<file path="src/rtl/reg_dump_pkg.sv">
// rtl/reg_dump_pkg.sv - shared constants and FSM state type for the register dump unit
package reg_dump_pkg;

  localparam int RDU_NUM_REGS = 32;
  localparam int RDU_DATA_W   = 32;

  typedef enum logic [1:0] {
    ST_IDLE   = 2'd0,
    ST_FETCH  = 2'd1,
    ST_SEND   = 2'd2,
    ST_FINISH = 2'd3
  } rdu_state_e;

endpackage

</file>
<file path="src/rtl/reg_dump_unit.sv">
// rtl/reg_dump_unit.sv - walks a register file and streams every entry as a handshaked record
module reg_dump_unit
  import reg_dump_pkg::*;
#(
  parameter int NUM_REGS = RDU_NUM_REGS,
  parameter int DATA_W   = RDU_DATA_W
) (
  input  logic                        clk,
  input  logic                        reset,
  input  logic                        trigger,
  output logic [$clog2(NUM_REGS)-1:0] rf_addr,
  input  logic [DATA_W-1:0]           rf_data,
  output logic                        out_valid,
  input  logic                        out_ready,
  output logic [$clog2(NUM_REGS)-1:0] out_index,
  output logic [DATA_W-1:0]           out_data,
  output logic                        out_last,
  output logic                        busy,
  output logic                        dump_done
);

  localparam int                IDX_W    = $clog2(NUM_REGS);
  localparam logic [IDX_W-1:0]  LAST_IDX = IDX_W'(NUM_REGS - 1);

  rdu_state_e         state_q;
  logic [IDX_W-1:0]   idx_q;
  logic [DATA_W-1:0]  out_data_q;

  // Dump sequencer: index and state advance together so the record never outruns its address
  always_ff @(posedge clk or negedge reset) begin
    if (!reset) begin
      state_q    <= ST_IDLE;
      idx_q      <= '0;
      out_data_q <= '0;
    end else begin
      case (state_q)
        ST_IDLE: begin
          idx_q <= '0;
          if (trigger) begin
            state_q <= ST_FETCH;
          end
        end
        ST_FETCH: begin
          // Snapshot the entry here so later register-file changes cannot disturb a stalled record
          out_data_q <= rf_data;
          state_q    <= ST_SEND;
        end
        ST_SEND: begin
          if (out_ready) begin
            if (idx_q == LAST_IDX) begin
              state_q <= ST_FINISH;
            end else begin
              idx_q   <= idx_q + IDX_W'(1);
              state_q <= ST_FETCH;
            end
          end
        end
        ST_FINISH: begin
          idx_q   <= '0;
          state_q <= ST_IDLE;
        end
        default: begin
          state_q <= ST_IDLE;
          idx_q   <= '0;
        end
      endcase
    end
  end

  // Outputs are pure decodes of state and index, so none of them combinationally follows out_ready
  assign rf_addr   = idx_q;
  assign out_index = idx_q;
  assign out_data  = out_data_q;
  assign out_valid = (state_q == ST_SEND);
  assign out_last  = (state_q == ST_SEND) && (idx_q == LAST_IDX);
  assign busy      = (state_q != ST_IDLE);
  assign dump_done = (state_q == ST_FINISH);

endmodule
</file>
<file path="config.mk">
export PLATFORM = asap7
export DESIGN_NAME = reg_dump_unit
export DESIGN_NICKNAME = d
export VERILOG_FILES = /design/src/rtl/reg_dump_pkg.sv /design/src/rtl/reg_dump_unit.sv
export SDC_FILE = /design/constraint.sdc
export NUM_CORES = 1
export LEC_CHECK = 0
export BUFFER_PORTS_ARGS = -buffer_cell BUFx2_ASAP7_75t_R
export CORE_MARGIN = 0.5
export CORE_UTILIZATION = 55
export CORNER = WC
export CTS_BUF_LIST = BUFx4_ASAP7_75t_R
export DETAILED_ROUTE_END_ITERATION = 7
export PLACE_DENSITY_LB_ADDON = 0.08
export SLEW_MARGIN = 5
export SYNTH_ARGS = -nofsm -noshare
export SYNTH_HDL_FRONTEND = slang
export SYNTH_SLANG_ARGS = --single-unit
</file>
<file path="constraint.sdc">
# times in ps, capacitances in fF
create_clock -name clk -period 690 [get_ports clk]
set_clock_uncertainty 5 [all_clocks]
set_input_delay 69 -clock clk [delete_from_list [all_inputs] [get_ports clk]]
set_output_delay 69 -clock clk [all_outputs]
set_load 1 [all_outputs]
</file>
==> results of run 1 <==
==> layout make-up <==
type	instances	area [µm²]	share of cell area
flip-flops and latches	39	14.8	0.418
inverters	44	2.01	0.0568
clock inverters	1	0.0583	0.00165
well taps	50	1.46	0.0412
tie cells	39	1.71	0.0482
clock buffers	7	0.714	0.0202
multi-input cells	92	8.53	0.241
repair buffers	84	6.14	0.173
==> metrics by stage <==
stage / setup slack [ps] / hold slack, ps
2_1_floorplan: 358 / 35.8
3_3_place_gp: 211 / 96.9
3_5_place_dp: 204 / 97.1
4_1_cts: 202 / 29.9
5_1_grt: 181 / 28.5
6_report: 201 / 30.6
==> layer usage <==
metal | wire length, µm | track usage | up-vias
M1 | - | - | 792
M2 | 174 | 0.241 | 1069
M3 | 244 | 0.209 | 164
M4 | 60 | 0.0269 | 51
M5 | 30 | 0.0412 | 0
M6 | 0 | 0 | 0
M7 | 0 | 0 | -
==> kinds of logic (layout without fill, tap and decap cells) <==
logic type | after synthesis | after routing
buffers and inverters | 61 | 136
other | 1 | 39
AO/OA/AOI/OAI | 44 | 44
XOR/XNOR | 1 | 1
AND/OR/NAND/NOR | 47 | 47
flip-flops | 39 | 39
==> cells in the final DEF (no fill, tap or decap), types with 2 or more instances in the layout <==
cell type	instances
AND3x1	32
TIEHIx1	39
DFFASRHQNx1	39
INVx1	39
INVx2	5
BUFx2	83
OR3x1	3
OA21x2	2
AO32x1	2
AND2x2	3
AO21x1	36
BUFx4	7
NAND2x1	3
==> worst paths after layout <==
kind | from | endpoint | slack (ps) | cells after the start
min | rf_data[11] | out_data[11] | 31 | 3
max in group asynchronous | reset | out_data[11] | 595 | 1
max | state_q[0] | out_data[5] | 201 | 4
max reg2reg | state_q[0] | out_data[5] | 201 | 4
min in group asynchronous | reset | out_data[31] | 33 | 1
min reg2reg | out_data[0] | out_data[0] | 97 | 2
==> registers in the layout (all words and copies together), names as in the netlist <==
signal / flops
out_data: 32
out_index: 5
state_q: 2
==> power by group through the flow <==
stage / registers, W / clock network (W) / logic, W
6_report: 0.0000927 / 0.0000307 / 0.000115
5_1_grt: 0.0000937 / 0.0000324 / 0.000121
4_1_cts: 0.0000928 / 0.0000310 / 0.000115
3_5_place_dp: 0.0000942 / 0 / 0.000114
3_3_place_gp: 0.0000938 / 0 / 0.000113
2_1_floorplan: 0.0000918 / 0 / 0.0000845
==> worst min-delay path, cell delays in order <==
cell and delay (ps):
BUFx2 23, AND3x1 23, AO21x1 26
==> results.txt, run 1 <==
status: finished clean
DRC violations left: 0
Tmin final: 489 ps
Max Transition Viols Final: 0
Crit Path Category: flip-flop to flip-flop
final instance area: 35.4 µm²
die width: 7.97 µm
Die Area: 63.5 µm²
compound-gate portion of the synthesized area: 0.153
Starting Density: 0.572
share of layout cells above drive strength 1: 0.353
Max VDD drop: 1640 µV
CP arrival: 535 ps
XOR/XNOR Fraction of Synth Area: 0.00655
initial detailed-routing violation count: 14
critical path required time: 736 ps
Simple-Gate Fraction of Synth Area: 0.160
power after layout: 0.000238 W
DP Area: 34.6 µm²
# setup viols final: 0
setup tns final: 0 ps
CTS sink count: 39
CP endpoint kind: flip-flop
Adder-Cell Fraction of Synth Area: 0
leakage: 333 nW
clock power share: 0.129
clk slew on worst S/H paths: 33 ps
Ys Warns: 1
average wire per standard cell: 1.44 µm
worst-margin pin slew: 252 ps
combinational share of power: 0.481
FF+latch count, synth: 39
Internal Power: 0.000153 W
Boundary Pins: 82
Seq/Total Area, Yosys: 0.554
core footprint: 46.7 µm²
cell family with most CP delay: buffers and inverters
Vias: 2076
unrepaired setup endpoints after global routing: no
H-tree depth: 2
CTS tree: built
largest net degree at the start of global routing: 40
DRT antenna net count: 0
Vias/cell: 5.83
mean area per synthesized cell: 0.138 µm²
synthesized cell area: 26.7 µm²
DP Wirelength: 379 µm
Flop pwr share: 0.390
ys async rst share: 1.00
fin cells: 356
Max Root-Sink Buffers: 2
Worst Path Max Fanout: 35
largest family of logic cells by synthesized area: simple AND/OR/NAND/NOR gates
fin util: 0.759
Syn Inst Count: 193
total grt overflow: 0
largest area contributor in the netlist: DFFASRHQNx1
NetSw: 0.0000841 W
Setup crit start kind: flip-flop
CP max stage cell: DFFASRHQNx1
cts bufs inserted: 5
CP max stage delay: 133 ps
first-pass GRT wire length: 816 µm
placed insts: 348
Net Sw Frac: 0.354
CTS Hold Bufs: 0
CTS resizes: 0
vias in the first global route: 1951
final WL: 511 µm
Post-CTS Setup Bufs: 0
antenna cells: 0
Slew headroom: 0.211
Max-cap violations: 0
# rows: 25
FMAX: 2.05 GHz
clock root buffer: BUFx4
number of port buffers: 81
clock latency on the worst-skew pair: 78 ps
Tcrit/Tclk final: 0.708
Final nets: 341
DR pass1 iterations: 4
Area contributors post-synth: DFFASRHQNx1, AO21x1, AND3x1
Die Height: 7.97 µm
Layout fillers: 275
crit path cell chain: INVx3 > NAND2x1 > BUFx3 > AO21x1
Crit path buffers/inverters: 2
GRT Total Usage: 0.105
synth cell count leaders: DFFASRHQNx1, INVx1, AO21x1
share of Yosys cell area claimed by the top area cell type: 0.554
count of different cell masters after synthesis: 25
min-delay worst type: primary input to flip-flop
final hold vios: 0
layout overhead on the synthesized area: 32.6%
gpl congestion: 0.520
P per Cell Area: 6720 mW/mm²
Post-synth top flop: DFFASRHQNx1
No activity file was read; power rests on OpenSTA's default activity.
==> run 2, diff against run 1 <==
- ABC_AREA: default -> 1
- CORE_UTILIZATION: 55 -> 47
- clock period: 690 -> 410 ps (I/O delays scaled with it)
==> results.txt, run 2 <==
antenna cells: 0
DRC violations left: 0
most common cell after layout, fill and taps aside: BUFx2
Syn Inst Count: 207
setup tns final: 0 ps
layout overhead on the synthesized area: 40.1%
# setup viols final: 0
synthesized cell area: 28.5 µm²
most frequent cells in the layout: BUFx2, NOR2x1, INVx1, DFFASRHQNx1, TIEHIx1
critical path required time: 364 ps
FF+latch count, synth: 39
min-delay worst type: primary input to async pin
cts bufs inserted: 5
die width: 8.78 µm
FMAX: 2.56 GHz
vias in the first global route: 2002
P per Cell Area: 10900 mW/mm²
Largest register FFs: 32
ys async rst share: 1.00
initial detailed-routing violation count: 63
Post-synth top flop: DFFASRHQNx1
unrepaired setup endpoints after global routing: no
status: finished clean
DP Wirelength: 348 µm
clock root buffer: BUFx4
Die Height: 8.78 µm
Worst Path Max Fanout: 4
clk slew on worst S/H paths: 31 ps
DR pass1 iterations: 3
Seq/Total Area, Yosys: 0.519
Boundary Pins: 82
fin util: 0.684
Crit Path Category: flip-flop to primary output
crit path cell chain: NOR2x1 > NAND2x1 > NOR2x1 > NAND2x1 > INVx1 > BUFx2
Max Root-Sink Buffers: 2
CTS resizes: 0
Vias: 2107
count of different cell masters after synthesis: 19
Final nets: 396
mean area per synthesized cell: 0.138 µm²
largest area contributor in the netlist: DFFASRHQNx1
# rows: 28
Max Transition Viols Final: 0
Net Sw Frac: 0.380
Area contributors post-synth: DFFASRHQNx1, NOR2x1, AO21x1
core footprint: 58.4 µm²
CP endpoint kind: primary output
clock latency on the worst-skew pair: 78 ps
Slew headroom: 0.186
Die Area: 77.1 µm²
Internal Power: 0.000269 W
combinational share of power: 0.495
final hold vios: 0
synth cell count leaders: NOR2x1, INVx1, DFFASRHQNx1
Hold Slack: 3.75 ps
Tmin final: 391 ps
Tcrit/Tclk final: 0.953
CTS sink count: 39
CP arrival: 345 ps
Layout fillers: 359
share of layout cells above drive strength 1: 0.375
Max VDD drop: 2630 µV
NetSw: 0.000165 W
DRT antenna net count: 0
gpl congestion: 0.536
worst-margin pin slew: 260 ps
CP max stage delay: 114 ps
first-pass GRT wire length: 842 µm
CTS tree: built
Vias/cell: 5.06
count leader, synth: NOR2x1
clock power share: 0.110
share of Yosys cell area claimed by the top area cell type: 0.519
Setup crit start kind: flip-flop
GRT Total Usage: 0.0842
Flop pwr share: 0.395
average wire per standard cell: 1.17 µm
Starting Density: 0.488
total grt overflow: 0
number of port buffers: 81
H-tree depth: 2
Ys Warns: 1
leakage: 370 nW
largest net degree at the start of global routing: 41
final WL: 486 µm
CP max stage cell: DFFASRHQNx1
Max-cap violations: 0
-- run 2: final cells by class --
cell class,instances,area [µm²],area share
flip-flops and latches,39,14.8,0.370
inverters,44,2.06,0.0515
multi-input cells,110,10.2,0.255
tie cells,39,1.71,0.0427
repair buffers,121,8.88,0.223
clock inverters,1,0.0729,0.00183
well taps,56,1.63,0.0409
clock buffers,6,0.612,0.0153
-- run 2: power by group through the flow --
stage	clock, W	sequential (W)	combinational, W
2_1_floorplan	0	0.000169	0.000166
3_3_place_gp	0	0.000174	0.000209
4_1_cts	0.0000493	0.000172	0.000217
3_5_place_dp	0	0.000174	0.000212
6_report	0.0000479	0.000172	0.000215
5_1_grt	0.0000520	0.000174	0.000228
-- run 2: worst paths after layout --
check	startpoint	end	slack, ps	cells past startpoint
setup / recovery	out_index[0]	out_last	19	6
hold / removal	reset	out_index[4]	4	1
setup reg to reg	state_q[0]	out_data[18]	31	4
hold reg to reg	out_data[4]	out_data[4]	108	2
max in group asynchronous	reset	out_data[17]	339	1
min in group clk	rf_data[2]	out_data[2]	9	3
-- run 2: timing repair --
item                                   in CTS  in global routing
hold buffers                               33                  0
setup endpoints to repair                   0                  1
endpoints found under the hold margin      33                  0
setup buffers                               0                  1
-- run 2: per-layer routing --
layer	wire length (µm)	part of all wire	up-vias	GRT usage
M1	-	-	873	-
M2	186	0.38	1058	0.194
M3	223	0.46	135	0.155
M4	50	0.10	41	0.0360
M5	25	0.051	0	0.0320
M6	0	0	0	0
M7	0	0	-	0
-- run 2: per-stage QoR --
stage,setup slack (ps),power [W],instance area (µm²),cells
final,19.1,0.000435,39.9,416
after floorplan,62.7,0.000335,30.1,245
after CTS,14.5,0.000438,39.8,415
after global routing,0.823,0.000455,39.9,416
after global placement,45.7,0.000383,36.7,375
after detailed placement,34.1,0.000385,36.7,375
-- run 2: critical path: cells and delay by family (launching register included) --
family | cells | cell delay, ps
buffers and inverters | 2 | 43
flip-flops | 1 | 114
AND/OR/NAND/NOR | 4 | 110
-- run 2: cell families (layout without fill, tap and decap cells) --
group,Yosys count,after routing,share of synthesized area
other cells,1,39,0.00154
flops,39,39,0.519
buf+inv,57,172,0.122
simple gates,69,69,0.224
compound gates,41,41,0.133
